`config.mk`:
```
export PLATFORM = ihp-sg13g2
export DESIGN_NAME = bin_to_bcd_converter
export DESIGN_NICKNAME = d
export VERILOG_FILES = /design/src/rtl/bin_to_bcd_converter.sv
export SDC_FILE = /design/constraint.sdc
export NUM_CORES = 1
export LEC_CHECK = 0
export BUFFER_PORTS_ARGS = -buffer_cell sg13g2_buf_1
export CAP_MARGIN = 15
export CORE_ASPECT_RATIO = 0.8
export CORE_MARGIN = 24
export CORE_UTILIZATION = 57
export DETAILED_ROUTE_END_ITERATION = 10
export PLACE_DENSITY_LB_ADDON = 0.1
export SYNTH_ARGS = -nofsm -noshare
export SYNTH_HDL_FRONTEND = slang
export SYNTH_SLANG_ARGS = --single-unit
```
`constraint.sdc`:
```
create_clock -name clk -period 1.26 [get_ports clk]
set_input_delay 0.252 -clock clk [delete_from_list [all_inputs] [get_ports clk]]
set_output_delay 0.252 -clock clk [all_outputs]
set_load 0.01 [all_outputs]
```
`src/rtl/bin_to_bcd_converter.sv`:
```
// -----------------------------------------------------------------------------
// bin_to_bcd_converter
//
// Sequential binary-to-BCD converter using shift-add-3 (double dabble), one
// input bit per clock. Turns binary game counters (score, timer) into per-digit
// BCD nibbles, each nibble driving one 7-segment digit decoder.
//
// Parameters:
//   BIN_W   width of the binary input (1..16)
//   DIGITS  number of BCD digits produced (1..5)
//
// Ports:
//   clk       in   system clock, rising edge
//   resetn    in   asynchronous active-low reset
//   start     in   convert request, accepted only while idle
//   binary    in   value to convert, captured when start is accepted
//   busy      out  conversion in progress
//   done      out  one-cycle pulse: bcd/overflow were updated this cycle
//   bcd       out  result, digit i at bcd[4i+3:4i], digit 0 = ones
//   overflow  out  last accepted value exceeded 10^DIGITS-1 (bcd saturated to 9s)
//
// Optional build macro:
//   BCD_BLANK_EN  leading-zero suppression; zero digits above the most
//                 significant nonzero digit are output as 4'hF. Digit 0 and a
//                 saturated result are never blanked.
// -----------------------------------------------------------------------------
module bin_to_bcd_converter #(
    parameter int BIN_W  = 10,
    parameter int DIGITS = 3
) (
    input  logic                  clk,
    input  logic                  resetn,
    input  logic                  start,
    input  logic [BIN_W-1:0]      binary,
    output logic                  busy,
    output logic                  done,
    output logic [4*DIGITS-1:0]   bcd,
    output logic                  overflow
);

    // Scratch carries one digit more than the output so that values just above
    // the output range are still caught as overflow.
    localparam int SW      = 4 * (DIGITS + 1);
    localparam int CW      = $clog2(BIN_W + 1);
    localparam int MAX_VAL = (10 ** DIGITS) - 1;

    typedef enum logic [1:0] {
        IDLE   = 2'd0,
        SHIFT  = 2'd1,
        FINISH = 2'd2
    } state_t;

    state_t                 state_q;
    logic [BIN_W-1:0]       shreg_q;
    logic [BIN_W-1:0]       value_q;
    logic [SW-1:0]          scratch_q;
    logic [CW-1:0]          count_q;
    logic                   lost_q;
    logic                   busy_q;
    logic                   done_q;
    logic [4*DIGITS-1:0]    bcd_q;
    logic                   overflow_q;

    logic [SW-1:0]          adj_d;
    logic [SW-1:0]          scratch_d;
    logic                   ovf_d;
    logic [4*DIGITS-1:0]    result_d;

    // Add-3 correction applied to every scratch digit before each shift.
    generate
        for (genvar gi = 0; gi < DIGITS + 1; gi++) begin : g_adj
            assign adj_d[4*gi +: 4] = (scratch_q[4*gi +: 4] >= 4'd5)
                                    ? scratch_q[4*gi +: 4] + 4'd3
                                    : scratch_q[4*gi +: 4];
        end
    endgenerate

    assign scratch_d = {adj_d[SW-2:0], shreg_q[BIN_W-1]};

    // A bit falling off the top of the scratch (only possible for narrow
    // DIGITS vs. wide BIN_W) is remembered via lost_q; the value compare also
    // covers that case, both are kept for robustness.
    assign ovf_d = lost_q
                || (scratch_q[SW-1 -: 4] != 4'd0)
                || (32'(value_q) > 32'(MAX_VAL));

    always_comb begin
        result_d = scratch_q[4*DIGITS-1:0];
        if (ovf_d) begin
            result_d = {DIGITS{4'h9}};
        end
`ifdef BCD_BLANK_EN
        else begin : blank_leading
            logic lead;
            lead = 1'b1;
            // Walk down from the top digit, blanking zeros until the first
            // nonzero digit; digit 0 is always shown.
            for (int i = DIGITS - 1; i >= 1; i--) begin
                if (lead && (result_d[4*i +: 4] == 4'd0)) begin
                    result_d[4*i +: 4] = 4'hF;
                end else begin
                    lead = 1'b0;
                end
            end
        end
`endif
    end

    always_ff @(posedge clk or negedge resetn) begin
        if (!resetn) begin
            state_q    <= IDLE;
            shreg_q    <= '0;
            value_q    <= '0;
            scratch_q  <= '0;
            count_q    <= '0;
            lost_q     <= 1'b0;
            busy_q     <= 1'b0;
            done_q     <= 1'b0;
            bcd_q      <= '0;
            overflow_q <= 1'b0;
        end else begin
            done_q <= 1'b0;
            case (state_q)
                IDLE: begin
                    if (start) begin
                        shreg_q   <= binary;
                        value_q   <= binary;
                        scratch_q <= '0;
                        lost_q    <= 1'b0;
                        count_q   <= CW'(BIN_W);
                        busy_q    <= 1'b1;
                        state_q   <= SHIFT;
                    end
                end
                SHIFT: begin
                    scratch_q <= scratch_d;
                    shreg_q   <= shreg_q << 1;
                    lost_q    <= lost_q | adj_d[SW-1];
                    count_q   <= count_q - 1'b1;
                    if (count_q == CW'(1)) begin
                        state_q <= FINISH;
                    end
                end
                FINISH: begin
                    bcd_q      <= result_d;
                    overflow_q <= ovf_d;
                    done_q     <= 1'b1;
                    busy_q     <= 1'b0;
                    state_q    <= IDLE;
                end
                default: begin
                    state_q <= IDLE;
                end
            endcase
        end
    end

    assign busy     = busy_q;
    assign done     = done_q;
    assign bcd      = bcd_q;
    assign overflow = overflow_q;

endmodule
```
==> Yosys cells after proc, flatten, opt, wreduce, memory -nomap -nowiden <==
Index checks and enable logic that the tools add are counted.
Widths: inputs -> output; s select.
{ "totals": {"regBits": 58, "inputBits": 13, "output_inout_bits": 15, "elab_cells": 55} }
{ "op_classes": {"n_addsub": 5, "n_lt_le_gt_ge": 5, "eq_ne": 5, "n_mux": 19, "n_bitwise": 1, "reduce_logical": 10} }
{ "op_table": {"columns": ["operator", "n"], "rows": [
  ["$pmux 16 s2", 1],
  ["$mux 4", 5],
  ["$pmux 10 s2", 1],
  ["$add 4x2->4 const B", 4],
  ["$ge 4x3->1 const B", 4],
  ["$mux 16", 1],
  ["$mux 12", 1],
  ["$gt 10x10->1 const B", 1],
  ["$mux 10", 1],
  ["$pmux 4 s2", 1],
  ["$reduce_and 2->1", 4],
  ["$eq 4x1->1 const B", 1],
  ["$mux 2", 2],
  ["$ne 2x2->1 const B", 2],
  ["$pmux 1 s2", 2],
  ["$pmux 2 s2", 1],
  ["$reduce_bool 2->1", 2],
  ["$reduce_bool 4->1", 1],
  ["$sub 4x1->4 const B", 1],
  ["$mux 1", 3],
  ["$eq 2x1->1 const B", 1],
  ["$eq 2x2->1 const B", 1],
  ["$logic_not 2->1", 1],
  ["$logic_or 1x1->1", 2],
  ["$or 1x1->1", 1]
]} }

==> Logic depth before layout (Yosys ltp) <==
Gate-level depths: netlist (run 1).
{ "depth": {"word_depth": 4, "mapped_depth": 6, "mapped_depth_nobuf": 4} }

==> Worst setup path before layout (run 1) <==
No wires, ideal clock.
{ "synth_path": {"path_type": "input to register", "from": "input start", "to": "register value_q[3]", "setup_ns": 0.122, "arrival_time_ns": 0.816, "required_ns": 1.138, "setup_slack_ns": 0.323, "stages": 5, "n_path_buf": 2, "path_cell_list": "nor2b_1 buf_4 nor2b_2 buf_8 mux2_1"} }
{ "synth_via": {"elab_chain_len": 1} }
{ "synth_lines": {"columns": ["item", "line_no", "rtl"], "rows": [
  ["from (decl)", "33", "input logic start,"],
  ["$reduce_and 2->1 (no line)", null, null],
  ["to (signal assigned)", "127", "value_q <= binary;"],
  ["to (decl)", "55", "logic [BIN_W-1:0] value_q;"]
]} }
No other way between the ends.
A chain may end at the register's enable or synchronous reset.

==> Worst setup path after layout (run 1) <==
{ "layout_path": {"from": "register state_q[0]", "to": "register scratch_q[11]"} }
{ "layout_via": {"elab_chain_len": 3, "elab_cells_between_ends": 6, "cone_classes": "2 x eq/ne; 1 x mux; 3 x reduce/logical"} }
{ "layout_lines": {"columns": ["item", "line_no", "rtl"], "rows": [
  ["from (decl)", "53", "state_t state_q;"],
  ["from (signal assigned)", "111", "state_q <= IDLE;"],
  ["from (signal assigned)", "132", "state_q <= SHIFT;"],
  ["from (signal assigned)", "141", "state_q <= FINISH;"],
  ["$eq 2x1->1 / $logic_not 2->1 (equally long branches)", "123", "case (state_q)"],
  ["$reduce_bool 2->1 (no line) / $ne 2x2->1 (equally long branches)", null, null],
  ["$reduce_and 2->1 (no line)", null, null],
  ["to (signal assigned)", "136", "scratch_q <= scratch_d;"],
  ["to (decl)", "56", "logic [SW-1:0] scratch_q;"]
]} }
Several ways; a longest one is shown, not always the timed one.

==> flow_metrics.env, run 1 <==
export IMPL_fin_area_um2=5070
export IMPL_setup_violations=0
export IMPL_power_total_mw=5.36
export IMPL_max_vdd_ir_drop_mv=17.9
export IMPL_cts_sinks=55
export IMPL_tns_ns=0
export IMPL_syn_nets=260
export IMPL_slew_violations=0
export IMPL_first_global_vias=2021
export IMPL_areaGrowthSynthToFinish_pct=11.1
export IMPL_min_to="shreg_q[0]"
export IMPL_track_usage=0.0564
export IMPL_critical_path_arrival_ns=1.30
export IMPL_die_w_um=148
export IMPL_dieArea_um2=19000
export IMPL_final_cell_mix="dfrbpq_1, buf_1, o21ai_1"
export IMPL_first_iter_violations=79
export IMPL_wl_per_cell_um=24.9
export IMPL_synth_area_per_cell_um2=18.5
export IMPL_p_leak_nw=181
export IMPL_numCtsBuffers=9
export IMPL_clockBufferDepth=2
export IMPL_r2r_slack_ns=0.08
export IMPL_clkLatencyLatePin_ns=0.24
export IMPL_hp_class="in -> reg"
export IMPL_worstHoldPathCells=3
export IMPL_synthCells=247
export IMPL_final_util=0.672
export IMPL_n_antenna_cell=0
export IMPL_synth_area_um2=4560
export IMPL_vias=1833
export IMPL_fin_hold_ws_ns=0.200
export IMPL_cts_resized=0
export IMPL_place_inst=287
export IMPL_finalCritPeriodShare=0.934
export IMPL_drive_gt1_frac=0.0842
export IMPL_grt_overflow=0
export IMPL_p_per_area_nw_per_um2=1060
export IMPL_final_min_clock_period_ns=1.18
export IMPL_ys_warn_count=1
export IMPL_clk_pin_slew_worst_paths_ns=0.05
export IMPL_clockRootBuffer="buf_4"
export IMPL_cp_end_kind="flip-flop"
export IMPL_io_pins=28
export IMPL_dp_slack_ns=0.125
export IMPL_path_max_fanout=8
export IMPL_grt_antenna_before_repair=0
export IMPL_cts_hold_buf=0
export IMPL_drc=0
export IMPL_cp_start_kind="flip-flop"
export IMPL_cts_tree="built"
export IMPL_critPathKind="reg -> reg"
export IMPL_fin_nets=311
export IMPL_synth_top_flop_cell="dfrbpq_1"
export IMPL_wl_mm=7.40
export IMPL_grt_setup_unrepaired="no"
export IMPL_worstMarginPinSlew_ns=0.264
export IMPL_ant_nets=0
export IMPL_crit_required_ns=1.38
export IMPL_status="complete, no violations"
export IMPL_core_area_um2=7550
export IMPL_final_cells=297
export IMPL_ctsHtreeMaxLevel=3
export IMPL_hpwl_mm=5.60
export IMPL_routabilityCongestion=0.483
export IMPL_placed_cell_area_um2=4940
export IMPL_port_buffers=27
export IMPL_fin_worst_skew_ns=0.00533
export IMPL_ys_types=30
export IMPL_hold_start="binary[0]"
export IMPL_dr_pass1_iters=4
export IMPL_reg2regPathDepth=6
export IMPL_synth_seq_cells=55
export IMPL_vias_per_cell=6.17
export IMPL_ys_seq_area_frac=0.591
export IMPL_grt_max_degree=9
export IMPL_finalWorstSetupSlack_ns=0.0837
export IMPL_hold_viol=0
export IMPL_fmax_ghz=0.850
export IMPL_cts_setup_buffers=0
export IMPL_timing_rr_end="scratch_q[11]"
export IMPL_core_rowCount=20
export IMPL_grt_pass1_wl_mm=12.0
export IMPL_final_common_cell="dfrbpq_1"
export IMPL_r2r_start="state_q[0]"
export IMPL_drv_fanout=0
export IMPL_tap_cell_count=0
export IMPL_dieHeight_um=128
export IMPL_drv_cap=0
export IMPL_slew_headroom=0.895
export IMPL_start_util=0.605
[worst max path at each step]
stage               start             to
5_1_grt        state_q[0]  scratch_q[11]
6_report       state_q[0]  scratch_q[11]
3_3_place_gp   state_q[0]  scratch_q[11]
4_1_cts        state_q[0]  scratch_q[11]
2_1_floorplan       start     value_q[3]
3_5_place_dp   state_q[0]  scratch_q[11]
[cells in the mapped netlist (7+ instances only)]
cell type	number	area, um^2
dfrbpq_1	55	2690
o21ai_1	35	318
nand2_1	23	167
a22oi_1	20	217
inv_1	18	98.0
nor2_1	12	87.1
a21o_1	9	114
and2_1	7	63.5
buf_2	7	63.5
mux2_1	7	127
[layout make-up]
class | instances | area (um^2)
Clock buffer | 9 | 131
Clock inverter | 1 | 5.44
Fill cell | 377 | 2480
Inverter | 18 | 98.0
Multi-Input combinational cell | 161 | 1620
Sequential cell | 55 | 2690
Timing Repair Buffer | 53 | 526
[layer usage]
metal / vias to the layer above / GRT usage / wire length [um]
Metal1: 995 / - / -
Metal2: 823 / 0.137 / 3910
Metal3: 15 / 0.0938 / 3430
Metal4: 0 / 0 / 59
Metal5: - / 0 / 0
[cells by family (layout without fill, tap and decap cells)]
| logic type | count (synthesis) | after routing | share of synthesized area |
|---|---|---|---|
| multiplexers | 7 | 7 | 0.0278 |
| AO/OA/AOI/OAI | 71 | 71 | 0.157 |
| buffers and inverters | 31 | 81 | 0.0553 |
| flip-flops | 55 | 55 | 0.591 |
| AND/OR/NAND/NOR | 78 | 78 | 0.153 |
| XOR/XNOR | 5 | 5 | 0.0159 |
[critical path: stages (launching register included)]
cell,delay (ns)
dfrbpq_1,0.23
buf_1,0.19
nand2b_1,0.17
buf_1,0.19
nor3_1,0.14
o21ai_1,0.08
nand2_1,0.05
[registers in the layout, summed over array words and instances, names as in the netlist]
name       flops
scratch_q     16
lost_q         1
done           1
value_q        7
shreg_q       10
bcd           12
state_q        2
busy           1
overflow       1
count_q        4
[power breakdown]
group	switching [mW]	internal, mW
Sequential	0.321	3.21
Combinational	0.636	0.576
Clock	0.347	0.265
Total	1.30	4.06
Power figures use the tool's default switching activity.
==> inputs of run 2 (changes only) <==
==> constraint.sdc (replaced) <==
create_clock -name clk -period 1.26 [get_ports clk]
set_input_delay 0.126 -clock clk [delete_from_list [all_inputs] [get_ports clk]]
set_output_delay 0.126 -clock clk [all_outputs]
set_load 0.01 [all_outputs]
==> run 2 against run 1 <==
Global-route usage shrank 0.053 points. Routed wire length grew 0.57%. Largest power group unchanged. Clock skew shrank 0.0010 ns.
==> flow_metrics.env, run 2 (synthesis results as in run 1) <==
export IMPL_status="complete, no violations"
export IMPL_wl_per_cell_um=24.8
export IMPL_p_leak_nw=185
export IMPL_cp_slowest_cell="dfrbpq_1"
export IMPL_numCtsBuffers=9
export IMPL_hold_start="binary[4]"
export IMPL_worstHoldPathCells=2
export IMPL_die_w_um=148
export IMPL_cts_setup_buffers=0
export IMPL_max_flop_register="scratch_q"
export IMPL_final_cell_mix="dfrbpq_1, buf_1, o21ai_1"
export IMPL_cts_tree="built"
export IMPL_fill_cells=369
export IMPL_worst_path_largest_cell_delay_ns=0.25
export IMPL_cp_end_kind="flip-flop"
export IMPL_path_max_fanout=8
export IMPL_dr_wl_metal4_um=136
export IMPL_fin_nets=314
export IMPL_p_per_area_nw_per_um2=1080
export IMPL_grt_setup_unrepaired="no"
export IMPL_drt_metal2_wl_mm=3.85
export IMPL_finalWorstSetupSlack_ns=0.167
export IMPL_fin_area_um2=4980
export IMPL_dr_pass1_iters=4
export IMPL_finalCritPeriodShare=0.867
export IMPL_critPathKind="reg -> reg"
export IMPL_cts_sinks=55
export IMPL_tns_ns=0
export IMPL_clockBufferDepth=2
export IMPL_ant_nets=0
export IMPL_wl_mm=7.44
export IMPL_clockRootBuffer="buf_4"
export IMPL_min_to="value_q[4]"
export IMPL_tap_cell_count=0
export IMPL_reg2regPathDepth=6
export IMPL_io_pins=28
export IMPL_fin_hold_ws_ns=0.0930
export IMPL_port_buffers=27
export IMPL_n_antenna_cell=0
export IMPL_grt_antenna_before_repair=0
export IMPL_place_inst=290
export IMPL_core_area_um2=7550
export IMPL_critical_path_arrival_ns=1.21
export IMPL_clkLatencyLatePin_ns=0.23
export IMPL_routabilityCongestion=0.482
export IMPL_cp_top_family="buffers and inverters"
export IMPL_drv_fanout=0
export IMPL_start_util=0.605
export IMPL_grt_overflow=0
export IMPL_vias_per_cell=6.28
export IMPL_hold_viol=0
export IMPL_placed_cell_area_um2=4850
export IMPL_dieHeight_um=128
export IMPL_fmax_ghz=0.915
export IMPL_cp_start_kind="flip-flop"
export IMPL_highest_layer="Metal5"
export IMPL_areaGrowthSynthToFinish_pct=9.22
export IMPL_cts_hold_buf=0
export IMPL_hpwl_mm=5.62
export IMPL_final_common_cell="dfrbpq_1"
export IMPL_core_rowCount=20
export IMPL_slew_violations=0
export IMPL_vias=1885
export IMPL_drc=0
export IMPL_ctsHtreeMaxLevel=3
export IMPL_grt_max_degree=9
export IMPL_max_vdd_ir_drop_mv=13.3
export IMPL_dieArea_um2=19000
export IMPL_dp_slack_ns=0.181
export IMPL_fin_worst_skew_ns=0.00434
export IMPL_critPathMostFrequentCell="buf_1"
export IMPL_crit_chain="buf_1, nor2_1, or2_1, buf_1, o21ai_1, nand2_1"
export IMPL_timing_rr_end="scratch_q[11]"
export IMPL_drive_gt1_frac=0.0700
export IMPL_grt_pass1_wl_mm=11.9
export IMPL_setup_violations=0
export IMPL_largest_reg_flops=16
export IMPL_r2r_start="state_q[0]"
export IMPL_cts_resized=0
export IMPL_drv_cap=0
export IMPL_clk_pin_slew_worst_paths_ns=0.05
export IMPL_hp_class="in -> reg"
export IMPL_slew_headroom=0.911
export IMPL_first_global_vias=1935
export IMPL_wl_metal3_mm=3.43
export IMPL_final_cells=300
export IMPL_first_iter_violations=95
export IMPL_crit_required_ns=1.38
export IMPL_crit_buf_inv=2
export IMPL_r2r_slack_ns=0.17
export IMPL_worstMarginPinSlew_ns=0.223
export IMPL_track_usage=0.0559
export IMPL_final_min_clock_period_ns=1.09
==> run 2: changes by cell type in the layout (fill, tap and decap cells not counted), sizes merged <==
cell / previous run / this run
buf: 62 / 65
==> run 2: power breakdown <==
group	switching, mW	internal (mW)
Clock	0.349	0.266
Sequential	0.327	3.21
Combinational	0.640	0.564
==> run 2: worst max path at each step <==
| stage | start | end | cells past startpoint |
|---|---|---|---|
| after floorplan | scratch_q[14] | bcd[2] | 5 |
| after global placement | state_q[0] | scratch_q[5] | 6 |
| after detailed placement | state_q[0] | scratch_q[11] | 6 |
| after CTS | state_q[0] | scratch_q[11] | 6 |
| after global routing | state_q[0] | scratch_q[11] | 6 |
| final | state_q[0] | scratch_q[11] | 6 |
==> run 2: worst register-to-register path, stage by stage (launching register included) <==
cell and delay (ns):
dfrbpq_1 0.25, buf_1 0.13, nor2_1 0.06, or2_1 0.15, buf_1 0.17, o21ai_1 0.14, nand2_1 0.08
==> run 2: layer usage <==
| layer | vias up | global-route usage |
|---|---|---|
| Metal5 | - | 0 |
| Metal4 | 2 | 0 |
| Metal3 | 30 | 0.0935 |
| Metal2 | 852 | 0.135 |
| Metal1 | 1001 | - |
==> run 2: final cells by class <==
| cell class | instances | area [um^2] | share of cell area |
|---|---|---|---|
| Clock buffer | 9 | 131 | 0.0262 |
| Inverter | 18 | 98.0 | 0.0197 |
| Timing Repair Buffer | 56 | 439 | 0.0881 |
| Clock inverter | 1 | 5.44 | 0.00109 |
| Sequential cell | 55 | 2690 | 0.541 |
| Multi-Input combinational cell | 161 | 1620 | 0.324 |
==> run 2: through the flow <==
stage	total power, mW	utilization
2_1_floorplan	4.38	-
3_3_place_gp	4.73	0.642
3_5_place_dp	4.77	0.642
4_1_cts	5.38	0.660
5_1_grt	5.64	0.660
6_report	5.36	0.660
==> inputs of run 3 (changes only) <==
Settings changed: CELL_PAD_IN_SITES_DETAIL_PLACEMENT set to 1, CELL_PAD_IN_SITES_GLOBAL_PLACEMENT set to 1, CORE_UTILIZATION 57 to 47.
==> run 3 against run 2 <==
Global-route usage is essentially flat. Final cell count is the same. Clock power grew 2%. Critical path type unchanged. Largest cell class unchanged. Highest routed layer unchanged.
==> flow_metrics.env, run 3 (synthesis results as in run 1) <==
export IMPL_status="complete, no violations"
export IMPL_drv_fanout=0
export IMPL_setup_violations=0
export IMPL_final_cell_mix="dfrbpq_1, buf_1, o21ai_1"
export IMPL_clockRootBuffer="buf_4"
export IMPL_reg2regPathDepth=5
export IMPL_wl_mm=8.17
export IMPL_routabilityCongestion=0.448
export IMPL_power_net_switching_mw=1.34
export IMPL_die_w_um=158
export IMPL_critical_path_arrival_ns=1.20
export IMPL_grt_overflow=0
export IMPL_clk_pin_slew_worst_paths_ns=0.05
export IMPL_hold_viol=0
export IMPL_areaGrowthSynthToFinish_pct=8.99
export IMPL_io_pins=28
export IMPL_tap_cell_count=0
export IMPL_max_flop_register="scratch_q"
export IMPL_grt_pass1_wl_mm=13.3
export IMPL_worstMarginPinSlew_ns=0.253
export IMPL_fin_nets=314
export IMPL_port_buffers=27
export IMPL_crit_required_ns=1.38
export IMPL_first_global_vias=2079
export IMPL_fin_worst_skew_ns=0.00682
export IMPL_core_rowCount=22
export IMPL_p_per_area_nw_per_um2=1080
export IMPL_swShare=0.249
export IMPL_grt_setup_unrepaired="no"
export IMPL_clkPwrFrac=0.117
export IMPL_largest_reg_flops=16
export IMPL_dieArea_um2=21500
export IMPL_fmax_ghz=0.932
export IMPL_timing_rr_end="scratch_q[9]"
export IMPL_r2r_start="state_q[0]"
export IMPL_cp_start_kind="flip-flop"
export IMPL_dp_slack_ns=0.194
export IMPL_hp_class="in -> reg"
export IMPL_clkLatencyLatePin_ns=0.24
export IMPL_wl_per_cell_um=27.2
export IMPL_cts_hold_buf=0
export IMPL_p_int_mw=4.03
export IMPL_start_util=0.499
export IMPL_final_min_clock_period_ns=1.07
export IMPL_critPathKind="reg -> reg"
export IMPL_ant_nets=0
export IMPL_tns_ns=0
export IMPL_drc=0
export IMPL_vias=1920
export IMPL_path_max_fanout=8
export IMPL_finalWorstSetupSlack_ns=0.187
export IMPL_clockBufferDepth=2
export IMPL_cp_end_kind="flip-flop"
export IMPL_finalCritPeriodShare=0.851
export IMPL_first_iter_violations=93
export IMPL_hold_start="binary[0]"
export IMPL_slew_violations=0
export IMPL_power_total_mw=5.37
export IMPL_dr_pass1_iters=4
export IMPL_numCtsBuffers=9
export IMPL_hpwl_mm=6.05
export IMPL_crit_path_start="state_q[0]"
export IMPL_cts_setup_buffers=0
export IMPL_dieHeight_um=136
export IMPL_vias_per_cell=6.40
export IMPL_ctsHtreeMaxLevel=3
export IMPL_max_vdd_ir_drop_mv=9.00
export IMPL_worstSetupEndpoint="scratch_q[9]"
export IMPL_cts_tree="built"
export IMPL_cts_sinks=55
export IMPL_n_antenna_cell=0
export IMPL_track_usage=0.0554
export IMPL_drv_cap=0
export IMPL_core_area_um2=9140
export IMPL_power_frac_comb=0.223
export IMPL_grt_antenna_before_repair=0
export IMPL_slew_headroom=0.899
export IMPL_p_leak_nw=259
export IMPL_drive_gt1_frac=0.0600
export IMPL_cts_resized=0
export IMPL_p_seq_frac=0.660
export IMPL_final_common_cell="dfrbpq_1"
export IMPL_r2r_slack_ns=0.19
export IMPL_grt_max_degree=9
run 3: cell types whose count changed in the layout (fill, tap and decap cells not counted):
cell   previous run  this run
buf_1            49        52
buf_2             5         3
buf_4            10         9
run 3: area by class of cell:
cell class | instances | area (um^2)
inverters | 18 | 98.0
flip-flops and latches | 55 | 2690
fillers | 591 | 4170
multi-input cells | 161 | 1620
clock inverters | 1 | 5.44
repair buffers | 56 | 428
clock buffers | 9 | 131
run 3: worst min path at each step:
stage                      end  slack (ns)  cells past startpoint
floorplan               bcd[0]        0.22                      0
global placement    shreg_q[6]        0.27                      2
finish              shreg_q[0]        0.08                      3
global route        value_q[5]        0.06                      2
CTS                 value_q[5]        0.07                      2
detailed placement  shreg_q[7]        0.28                      2
run 3: critical path, cell delays in order (launching register included):
cell and delay (ns):
dfrbpq_1 0.27, nor2_1 0.08, or2_1 0.21, buf_1 0.19
o21ai_1 0.14, nand2b_1 0.08
run 3: per-layer routing:
metal	track usage	vias up	routed length, um
Metal4	0	4	97
Metal1	-	999	-
Metal2	0.137	890	4380
Metal5	0	-	3
Metal3	0.0902	27	3690
run 3: power by group through the flow:
stage	Clock, mW	Sequential [mW]	Combinational (mW)
floorplan	0	3.50	0.877
global placement	0	3.57	1.18
detailed placement	0	3.58	1.20
CTS	0.644	3.54	1.22
global route	0.711	3.60	1.36
finish	0.630	3.54	1.20
run 3: through the flow:
stage	utilization	instances	area, um^2	hold WS, ns
after CTS	0.544	300	4970	0.0747
after detailed placement	0.529	290	4840	0.278
after floorplan	-	247	4560	0.223
after global routing	0.544	300	4970	0.0648
after global placement	0.529	290	4840	0.274
final	0.544	300	4970	0.0816
